`src/rtl/spi_mem_arbiter.sv`:
```
// Two-requester arbiter driving one SPI memory: 7-bit address, r/w bit, one data byte.
// Define SPI_ARB_RR_EN for round-robin arbitration; fixed priority (requester 0) otherwise.
module spi_mem_arbiter #(
  parameter int CLK_DIV = 4,
  parameter int CS_GAP  = 8
) (
  input  logic        clk,
  input  logic        reset,
  input  logic [1:0]  req,
  input  logic [1:0]  rw,
  input  logic [13:0] addr,
  input  logic [15:0] wdata,
  output logic [1:0]  gnt,
  output logic [1:0]  done,
  output logic [7:0]  rdata,
  output logic        busy,
  output logic        sclk,
  output logic        cs,
  output logic        mosi,
  input  logic        miso
);

  typedef enum logic [2:0] {
    IDLE,
    SETUP,
    CMD,
    DATA,
    GAP
  } state_t;

  localparam logic [7:0] DIV_M1 = 8'(CLK_DIV - 1);
  localparam logic [7:0] GAP_M1 = 8'(CS_GAP - 1);

  state_t      state;
  logic [7:0]  cnt;
  logic [4:0]  half;
  logic [15:0] sh;
  logic [7:0]  rx;
  logic        rw_q;
  logic        cur;
  logic        win;
  logic        sel_rw;
  logic [6:0]  sel_addr;
  logic [7:0]  sel_wdata;

`ifdef SPI_ARB_RR_EN
  logic ptr;

  // ptr names the requester that wins a tie
  always_comb begin
    win = 1'b0;
    if (req[0] && req[1]) win = ptr;
    else                  win = req[1];
  end
`else
  always_comb begin
    win = 1'b0;
    win = ~req[0];
  end
`endif

  always_comb begin
    sel_rw    = 1'b0;
    sel_addr  = 7'd0;
    sel_wdata = 8'd0;
    if (win) begin
      sel_rw    = rw[1];
      sel_addr  = addr[13:7];
      sel_wdata = wdata[15:8];
    end else begin
      sel_rw    = rw[0];
      sel_addr  = addr[6:0];
      sel_wdata = wdata[7:0];
    end
  end

  // Bit k of the result is the mosi value for sclk rise k.
  function automatic logic [15:0] frame_of(
    input logic       r,
    input logic [6:0] a,
    input logic [7:0] d
  );
    logic [15:0] f;
    f = {8'h00, r, a};
    if (!r) begin
      for (int i = 0; i < 8; i++) f[8+i] = d[7-i];
    end
    return f;
  endfunction

  always_ff @(posedge clk or posedge reset) begin
    if (reset) begin
      state <= IDLE;
      cnt   <= 8'd0;
      half  <= 5'd0;
      sh    <= 16'd0;
      rx    <= 8'd0;
      rw_q  <= 1'b0;
      cur   <= 1'b0;
      gnt   <= 2'b00;
      done  <= 2'b00;
      rdata <= 8'd0;
      busy  <= 1'b0;
      sclk  <= 1'b0;
      cs    <= 1'b1;
      mosi  <= 1'b0;
`ifdef SPI_ARB_RR_EN
      ptr   <= 1'b0;
`endif
    end else begin
      gnt  <= 2'b00;
      done <= 2'b00;
      case (state)
        IDLE: begin
          if (req != 2'b00) begin
            gnt   <= win ? 2'b10 : 2'b01;
            cur   <= win;
            rw_q  <= sel_rw;
            sh    <= frame_of(sel_rw, sel_addr, sel_wdata);
            cs    <= 1'b0;
            busy  <= 1'b1;
            cnt   <= 8'd0;
            state <= SETUP;
`ifdef SPI_ARB_RR_EN
            ptr   <= ~win;
`endif
          end
        end
        SETUP: begin
          if (cnt == DIV_M1) begin
            cnt   <= 8'd0;
            half  <= 5'd0;
            mosi  <= sh[0];
            sh    <= {1'b0, sh[15:1]};
            state <= CMD;
          end else begin
            cnt <= cnt + 8'd1;
          end
        end
        CMD, DATA: begin
          if (cnt == DIV_M1) begin
            cnt <= 8'd0;
            if (!half[0]) begin
              sclk <= 1'b1;
              half <= half + 5'd1;
              if (state == DATA) rx <= {rx[6:0], miso};
            end else if (half == 5'd31) begin
              // frame ends; cnt now counts down the chip-select gap
              sclk  <= 1'b0;
              cs    <= 1'b1;
              mosi  <= 1'b0;
              done  <= cur ? 2'b10 : 2'b01;
              if (rw_q) rdata <= rx;
              cnt   <= GAP_M1;
              busy  <= (CS_GAP != 1);
              state <= (CS_GAP == 1) ? IDLE : GAP;
            end else begin
              sclk <= 1'b0;
              half <= half + 5'd1;
              mosi <= sh[0];
              sh   <= {1'b0, sh[15:1]};
              if (half == 5'd15) state <= DATA;
            end
          end else begin
            cnt <= cnt + 8'd1;
          end
        end
        GAP: begin
          // the arbitration cycle in IDLE is the last high cycle of the gap
          if (cnt <= 8'd1) begin
            busy  <= 1'b0;
            state <= IDLE;
          end else begin
            cnt <= cnt - 8'd1;
          end
        end
        default: state <= IDLE;
      endcase
    end
  end

endmodule

```
`config.mk`:
```
export PLATFORM = asap7
export DESIGN_NAME = spi_mem_arbiter
export DESIGN_NICKNAME = d
export VERILOG_FILES = /design/src/rtl/spi_mem_arbiter.sv
export SDC_FILE = /design/constraint.sdc
export NUM_CORES = 1
export LEC_CHECK = 0
export ABC_AREA = 1
export BUFFER_PORTS_ARGS = -buffer_cell BUFx4_ASAP7_75t_R
export CAP_MARGIN = 40
export CORE_MARGIN = 0.75
export CORE_UTILIZATION = 40
export CORNER = TC
export DETAILED_ROUTE_END_ITERATION = 12
export SYNTH_ARGS = -nofsm -noshare
export SYNTH_HDL_FRONTEND = slang
export SYNTH_SLANG_ARGS = --single-unit
```
`constraint.sdc`:
```
# times in ps, capacitances in fF
create_clock -name clk -period 270 [get_ports clk]
set_input_delay 67.5 -clock clk [delete_from_list [all_inputs] [get_ports clk]]
set_output_delay 67.5 -clock clk [all_outputs]
set_load 5 [all_outputs]
```
==> results of run 1 <==
[what timing repair did]
action | 4_1_cts | 5_1_grt
resized for setup | 2 | 8
setup buffers | 0 | 4
cloned | 0 | 2
pin swaps | 0 | 5
setup endpoints to repair | 19 | 36
[how the worst max path moves through the flow]
stage                           end                 from  cells past startpoint  slack (ps)
2_1_floorplan     sh[8]$_DFFE_PP0P_  half[0]$_DFFE_PP0P_                      9         -28
3_3_place_gp     sh[14]$_DFFE_PP0P_  half[0]$_DFFE_PP0P_                      7          -4
3_5_place_dp     sh[14]$_DFFE_PP0P_  half[0]$_DFFE_PP0P_                      7          -6
4_1_cts        rdata[3]$_DFFE_PP0P_   cnt[4]$_DFFE_PP0P_                      8           1
5_1_grt           rx[0]$_DFFE_PP0P_   cnt[1]$_DFFE_PP0P_                      9        -0.8
6_report        half[1]$_DFFE_PP0P_   cnt[2]$_DFFE_PP0P_                      8          10
[power breakdown]
group | switching, µW | leakage (µW) | internal, µW
sequential | 0 | 0.00861 | 146
clock | 108 | 0.00213 | 96.5
combinational | 24.7 | 0.0573 | 24.7
[synth_stat cells]
cell,count
NAND3x1,6
AND2x2,31
OA21x2,9
BUFx3,4
TIEHIx1,1
INVx2,2
AOI22x1,8
NOR2x1,36
OAI21x1,68
AND3x1,5
OR3x1,5
DFFASRHQNx1,58
BUFx4f,1
BUFx2,9
XNOR2x2,1
NOR3x1,1
XOR2x2,3
INVx4,3
AND2x4,2
AOI21x1,14
INVx1,59
AO21x1,39
BUFx6f,2
OR2x2,2
AND4x1,1
OAI22x1,1
NAND3x2,1
NOR2x2,5
NAND2x1,36
BUFx12f,2
NAND2x2,6
[per-stage QoR]
| stage | std cells | power (µW) | hold WS, ps | setup WS (ps) | utilization |
|---|---|---|---|---|---|
| 5_1_grt | 670 | 414 | 19.5 | -0.807 | 0.529 |
| 4_1_cts | 664 | 401 | 21.3 | 1.06 | 0.522 |
| 6_report | 670 | 399 | 21.5 | 9.83 | 0.529 |
| 3_3_place_gp | 648 | 199 | 56.1 | -3.96 | 0.509 |
| 2_1_floorplan | 478 | 182 | 54.8 | -27.7 | - |
| 3_5_place_dp | 648 | 200 | 56.4 | -6.35 | 0.509 |
[area by class of cell]
cell class	instances	area, µm²
flip-flops and latches	58	22.0
multi-input cells	281	30.1
tie cells	58	2.54
clock buffers	11	1.30
inverters	64	3.00
clock inverters	5	0.437
repair buffers	107	10.7
well taps	86	2.51
fillers	802	64.7
[worst max-delay path: cells and delay by family (launching register included)]
family | cells | cell delay [ps]
AO/OA/AOI/OAI | 1 | 17
AND/OR/NAND/NOR | 6 | 127
flip-flops | 1 | 67
buffers and inverters | 1 | 29
[layer usage]
metal  part of all wire  vias to the layer above  GRT usage  wire length, µm
M5                0.023                        0     0.0243               25
M2                 0.42                     2243      0.178              447
M3                 0.50                      157      0.156              535
M6                    0                        0          0                0
M4                0.058                       33     0.0214               62
M7                    0                        -          0                0
M1                    -                     1608          -                -
[registers in the layout, indices dropped and copies added (netlist names)]
name / flops
done: 2
cur: 1
half: 5
busy: 1
gnt: 2
mosi: 1
rdata: 8
rx: 8
rw_q: 1
state: 3
cnt: 8
sh: 16
sclk: 1
cs: 1
[kinds of logic after synthesis]
logic type / Yosys count
AO/OA/AOI/OAI: 139
XOR/XNOR: 4
buffers and inverters: 82
flip-flops: 58
other: 1
AND/OR/NAND/NOR: 137
[layout by cell type, fill, tap and decap left out, types with 30 or more instances in the layout]
cell,n
OAI21x1,68
BUFx4,61
DFFASRHQNx1,58
TIEHIx1,58
INVx1,56
BUFx3,45
AO21x1,39
NOR2x1,34
NAND2x1,32
AND2x2,30
==> results_dict.tcl, run 1 <==
set metrics [dict create \
    fin_skew_ps 4.33 \
    grt_max_degree 44 \
    cp-end-kind "register" \
    vias 4041 \
    synthTopCellsByArea "DFFASRHQNx1 (39%), OAI21x1 (14%), AO21x1 (6.1%)" \
    avgSynthCellArea_um2 0.134 \
    fin_nets 616 \
    relSlewSlack 0.743 \
    num_rows 43 \
    yosysSeqAreaShare 0.391 \
    p_leak_uw 0.0680 \
    die_h_um 13.4 \
    crit_slowest_cell "DFFASRHQNx1" \
    tns_ps 0 \
    synth_area_leader_cell "DFFASRHQNx1" \
    fmax_ghz 3.84 \
    drive_gt1_frac 0.341 \
    clock_latency_ps 63 \
    status "completed" \
    cts_buffers 9 \
    maxSlewViolCount 0 \
    ctsHoldBuffers 0 \
    gp_congestion 0.561 \
    hold_violations 0 \
    synthAdderAreaFrac 0 \
    post-route-min-period_ps 260 \
    drtIter0Drc 56 \
    routedWlPerCell_um 1.60 \
    setup_viol 0 \
    dieArea_um2 178 \
    ir_drop_mv 3.54 \
    clock_sinks 58 \
    dr.pass1.iters 2 \
    syn_inst 421 \
    cts_tree "built" \
    grt_pass1_vias 3888 \
    rrSetupSlack_ps 10 \
    htree_levels 3 \
    clockRootBuffer "BUFx4" \
    crit_chain "BUFx3 > AND2x4 > NAND2x1 > NOR2x1 > NAND2x2 > NOR2x2 > NOR2x1 > AO21x1" \
    ant_nets 0 \
    antenna_cells 0 \
    yosysTopAreaCellShare 0.391 \
    placedInstanceArea_um2 69.9 \
    area_growth_syn_to_layout_pct 29.0 \
    synth_comb_area_leader "compound AO/OA/AOI/OAI gates" \
    viasPerCell 6.03 \
    rr_endpoint "half[1]$_DFFE_PP0P_" \
    final_area_um2 72.6 \
    io_buffers 52 \
    critical_path_required_ps 315 \
    maxCapViolations 0 \
    dp_hpwl_um 823 \
    worstPathMaxFanout 6 \
    reg2regPathDepth 8 \
    grt_first_pass_wirelength_mm 1.78 \
    syn_area_um2 56.3 \
    worst_path_most_repeated_cell "NOR2x1" \
    synthSimpleGateAreaFrac 0.240 \
    drcViolationCount 0 \
    die_x_um 13.4 \
    power.density_nw_per_um2 5500 \
    slowest_delay_ps 67 \
    grt.overflow.total 0 \
    synth_warnings 1 \
    clockBufferDepth 2 \
    initial_core_util 0.410 \
    cp.arrival_ps 305 \
    core_area_um2 137 \
    synth-seq-cells 58 \
    synthXorXnorAreaFrac 0.0114 \
    worstMarginPinSlew_ps 82.1 \
    synth_cell_types 31 \
    clk_pin_slew_ps 23 \
    fin_crit_sh 0.964 \
    crit_type "reg2reg" \
    finalWirelength_mm 1.07 \
    r2r_start "cnt[2]$_DFFE_PP0P_" \
    grt.total_usage 0.0777 \
    hold_path_class "in2async" \
    crit_path_start_kind "register" \
    num_io_pins 53 \
    synth_compound_area_frac 0.270 \
]
Power figures use the tool's default switching activity.
==> inputs of run 2 (changes only) <==
- CORE_ASPECT_RATIO: unset -> 0.7
==> run 2 against run 1 <==
  * Sequential share of layout area decreased by 0.30 points
  * Utilization grew 0.44 points
  * Design area rose by 0.98%
  * Critical path type unchanged
  * Highest routed layer unchanged
==> results_dict.tcl, run 2 (synthesis results as in run 1) <==
set metrics [dict create \
    status "completed" \
    ctsHoldBuffers 0 \
    clockBufferDepth 2 \
    initial_core_util 0.409 \
    power.density_nw_per_um2 5860 \
    dr.pass1.iters 2 \
    crit_path_start_kind "register" \
    drtIter0Drc 45 \
    p_leak_uw 0.0709 \
    clockRootBuffer "BUFx4" \
    cts_buffers 9 \
    relSlewSlack 0.657 \
    gp_congestion 0.544 \
    clock_power_share 0.544 \
    final_cell_mix "OAI21x1 (68), BUFx4 (61), DFFASRHQNx1 (58), TIEHIx1 (58), INVx1 (55)" \
    io_buffers 52 \
    core_area_um2 138 \
    fmax_ghz 3.80 \
    grt_max_degree 59 \
    hold_violations 0 \
    switchingPower_uw 122 \
    min_from "req[1]" \
    clock_latency_ps 62 \
    p_seq_frac 0.340 \
    fin_crit_sh 0.974 \
    final_common_cell "OAI21x1" \
    grt_first_pass_wirelength_mm 1.79 \
    cts_tree "built" \
    antenna_cells 0 \
    num_io_pins 53 \
    critical_path_required_ps 316 \
    clk_pin_slew_ps 21 \
    routedWlPerCell_um 1.66 \
    grt_pass1_vias 3843 \
    hold_ws_ps 32.0 \
    worstMarginPinSlew_ps 110 \
    fillers 735 \
    largest_reg_flops 16 \
    rr_endpoint "half[0]$_DFFE_PP0P_" \
    placedInstanceArea_um2 68.9 \
    worst_path_most_repeated_cell "AND2x2" \
    fin_nets 624 \
    viasPerCell 6.12 \
    slowest_delay_ps 66 \
    dieArea_um2 179 \
    cp-end-kind "register" \
    rrSetupSlack_ps 7 \
    die_h_um 11.4 \
    holdPathStages 2 \
    m3_length_um 519 \
    grt.total_usage 0.0776 \
    area_growth_syn_to_layout_pct 30.3 \
    maxCapViolations 0 \
    crit_type "reg2reg" \
    setup_viol 0 \
    wl_m4_um 96 \
    drcViolationCount 0 \
    num_rows 36 \
    ant_nets 0 \
    crit_chain "BUFx3 > AND2x2 > NAND2x2 > NOR2x1 > NAND2x1 > BUFx6f > OR3x1 > AND2x2" \
    fin_skew_ps 3.77 \
    htree_levels 3 \
    wl_m2_um 463 \
    ir_drop_mv 1.72 \
    hold_path_class "in2reg" \
    drive_gt1_frac 0.348 \
    r2r_start "cnt[4]$_DFFE_PP0P_" \
    final_area_um2 73.3 \
    p_sw_frac 0.284 \
    reg2regPathDepth 8 \
    vias 4062 \
    intPower_uw 307 \
    finalWirelength_mm 1.10 \
    maxSlewViolCount 0 \
    min_to "gnt[1]$_DFF_PP0_" \
    die_x_um 15.7 \
    clock_sinks 58 \
    crit_slowest_cell "DFFASRHQNx1" \
    cp.arrival_ps 309 \
    p_comb_frac 0.116 \
    largest-register "sh" \
    post-route-min-period_ps 263 \
    worstPathMaxFanout 4 \
    dp_hpwl_um 822 \
    top_layer "M5" \
    grt.overflow.total 0 \
]
==> run 2: timing repair <==
| action | 4_1_cts | 5_1_grt |
|---|---|---|
| setup buffers | 3 | 15 |
| pin swaps | 1 | 4 |
| gates cloned | 0 | 2 |
| gates resized for setup | 1 | 8 |
| endpoints found under the setup margin | 18 | 38 |
| hold endpoints to repair | 0 | 0 |
==> run 2: how the worst max path moves through the flow <==
stage	from	cells past startpoint	end
6_report	cnt[4]$_DFFE_PP0P_	8	half[0]$_DFFE_PP0P_
2_1_floorplan	half[0]$_DFFE_PP0P_	9	sh[8]$_DFFE_PP0P_
5_1_grt	cnt[4]$_DFFE_PP0P_	8	rx[6]$_DFFE_PP0P_
4_1_cts	cnt[3]$_DFFE_PP0P_	7	rx[0]$_DFFE_PP0P_
3_5_place_dp	req[0]	7	cnt[2]$_DFFE_PP0P_
3_3_place_gp	half[0]$_DFFE_PP0P_	7	sh[12]$_DFFE_PP0P_
==> run 2: power by group through the flow <==
stage	sequential, µW	combinational (µW)	clock (µW)
6_report	146	49.9	233
5_1_grt	146	53.2	246
4_1_cts	146	50.1	237
3_5_place_dp	150	50.1	0
3_3_place_gp	150	49.9	0
2_1_floorplan	150	31.1	0
==> run 2: layout make-up <==
type	count	area [µm²]	area share
tie cells	58	2.54	0.0346
clock buffers	14	1.91	0.0261
multi-input cells	282	30.1	0.411
repair buffers	114	11.5	0.157
well taps	72	2.10	0.0287
flip-flops and latches	58	22.0	0.300
clock inverters	2	0.146	0.00199
inverters	64	3.02	0.0412
==> run 2: per-stage QoR <==
| step | TNS, ps | utilization | setup WS (ps) | power (µW) | std cells |
|---|---|---|---|---|---|
| global placement | -105 | 0.501 | -6.31 | 200 | 628 |
| floorplan | -375 | - | -27.7 | 182 | 478 |
| finish | 0 | 0.533 | 7.04 | 429 | 664 |
| detailed placement | -171 | 0.501 | -11.0 | 201 | 628 |
| global route | -6.01 | 0.533 | -2.31 | 445 | 664 |
| CTS | 0 | 0.519 | 0.657 | 433 | 647 |
==> run 2: per-layer routing <==
| metal | vias to the layer above | GRT usage |
|---|---|---|
| M7 | - | 0 |
| M6 | 0 | 0 |
| M5 | 0 | 0.0176 |
| M4 | 32 | 0.0322 |
| M3 | 173 | 0.145 |
| M2 | 2232 | 0.187 |
| M1 | 1625 | - |
==> run 2: worst max-delay path, delay by kind of cell, from the launching register on <==
family / cells / cell delay (ps)
and+or+nand+nor: 6 / 126
DFF: 1 / 66
buffers and inverters: 2 / 52
==> inputs of run 3 (changes only) <==
- CTS_BUF_LIST: unset -> BUFx4_ASAP7_75t_R BUFx8_ASAP7_75t_R
==> run 3 against run 2 <==
  * Final cell count is 0.45% lower
  * Register-to-register slack hardly changed
  * Global-route usage about the same
  * Via count decreased by 0.52%
  * Total power shrank 14%
  * Die area unchanged
  * First-iteration DRC count is 69% higher
  * Non-clock buffer count decreased by 2
  * Critical path type unchanged
==> results_dict.tcl, run 3 (synthesis results as in run 1) <==
set metrics [dict create \
    routedWlPerCell_um 1.64 \
    wl_m4_um 97 \
    dieArea_um2 179 \
    maxSlewViolCount 0 \
    vias 4041 \
    critical_path_required_ps 315 \
    clock_power_share 0.471 \
    dr.pass1.iters 4 \
    initial_core_util 0.409 \
    grt.total_usage 0.0772 \
    largest_reg_flops 16 \
    cp.arrival_ps 307 \
    fin_skew_ps 3.63 \
    crit_path_start_kind "register" \
    io_buffers 52 \
    p_sw_frac 0.326 \
    grt.overflow.total 0 \
    cts_buffers 9 \
    drcViolationCount 0 \
    cts_tree "built" \
    m3_length_um 510 \
    die_x_um 15.7 \
    largest-register "sh" \
    num_rows 36 \
    placedInstanceArea_um2 68.9 \
    antenna_cells 0 \
    clockRootBuffer "BUFx4" \
    worstPathMaxFanout 4 \
    setup_viol 0 \
    ant_nets 0 \
    grt_max_degree 59 \
    grt_first_pass_wirelength_mm 1.79 \
    p_comb_frac 0.135 \
    viasPerCell 6.11 \
    htree_levels 3 \
    area_growth_syn_to_layout_pct 28.4 \
    gp_congestion 0.544 \
    final_common_cell "OAI21x1" \
    relSlewSlack 0.635 \
    fin_crit_sh 0.968 \
    tns_ps 0 \
    clockBufferDepth 2 \
    post-route-min-period_ps 261 \
    die_h_um 11.4 \
    clock_sinks 58 \
    hold_path_class "in2reg" \
    num_io_pins 53 \
    p_seq_frac 0.394 \
    switchingPower_uw 121 \
    worstMarginPinSlew_ps 117 \
    ir_drop_mv 1.66 \
    final_area_um2 72.2 \
    clock_latency_ps 62 \
    power.density_nw_per_um2 5130 \
    finalWirelength_mm 1.09 \
    maxCapViolations 0 \
    grt_pass1_vias 3830 \
    intPower_uw 249 \
    clk_pin_slew_ps 20 \
    cp-end-kind "register" \
    dp_hpwl_um 822 \
    wl_m2_um 459 \
    hold_violations 0 \
    crit_type "reg2reg" \
    drtIter0Drc 76 \
    fmax_ghz 3.82 \
    drive_gt1_frac 0.345 \
    p_leak_uw 0.0686 \
    fin_nets 621 \
    final_cell_mix "OAI21x1 (68), BUFx4 (61), DFFASRHQNx1 (58), TIEHIx1 (58), INVx1 (55)" \
    status "completed" \
    core_area_um2 138 \
]
[run 3: changes by cell type in the layout (fill, tap and decap cells not counted)]
cell and delta:
BUFx10 -4, BUFx12f -1, BUFx3 -2, BUFx6f +1
INVx2 +4, OR2x6 -1
[run 3: layer usage]
layer	GRT usage	share of wire
M4	0.0304	0.089
M6	0	0
M3	0.145	0.47
M2	0.189	0.42
M5	0.0156	0.017
M7	0	0
[run 3: repair_timing]
action,CTS,global route
pin swaps,1,4
endpoints found under the setup margin,18,38
resized for setup,1,6
setup buffers,3,13
gates cloned,0,1
hold buffers,0,0
[run 3: worst paths after layout]
kind                            slack [ps]                   end  depth (start not counted)               start
worst min-delay path                    33      gnt[1]$_DFF_PP0_                          2              req[1]
worst max register to register           9   half[0]$_DFFE_PP0P_                          8  cnt[4]$_DFFE_PP0P_
worst min register to register          53  rdata[1]$_DFFE_PP0P_                          1   rx[1]$_DFFE_PP0P_
worst max-delay path                     9   half[0]$_DFFE_PP0P_                          8  cnt[4]$_DFFE_PP0P_
min in group asynchronous               38     rx[0]$_DFFE_PP0P_                          3               reset
max in group asynchronous              173        cs$_DFFE_PP1P_                          3               reset
[run 3: layout make-up]
| type | instances | area, µm² |
|---|---|---|
| fillers | 728 | 65.3 |
| multi-input cells | 281 | 29.9 |
| flip-flops and latches | 58 | 22.0 |
| repair buffers | 112 | 11.2 |
| inverters | 64 | 3.02 |
| tie cells | 58 | 2.54 |
| well taps | 72 | 2.10 |
| clock buffers | 10 | 1.09 |
| clock inverters | 6 | 0.379 |
[run 3: per-stage QoR]
step,worst slack (ps),std cells,hold slack [ps],utilization,power (µW)
global route,-1.87,661,29.2,0.525,386
global placement,-6.31,628,55.9,0.501,200
finish,8.52,661,32.9,0.525,370
CTS,0.535,647,31.2,0.514,374
detailed placement,-11.0,628,55.7,0.501,201
floorplan,-27.7,478,54.8,-,182
[run 3: worst max-delay path: stages, from the launching register on]
cell         delay, ps
DFFASRHQNx1         66
BUFx3               28
AND2x2              26
NAND2x2             18
NOR2x1              17
NAND2x1             25
BUFx6f              24
OR3x1               19
AND2x2              22
[run 3: power groups by stage]
stage	Combinational, µW	Clock, µW	Sequential, µW
finish	49.9	175	146
global route	53.1	187	146
CTS	50.1	178	146
detailed placement	50.1	0	150
global placement	49.9	0	150
floorplan	31.1	0	150
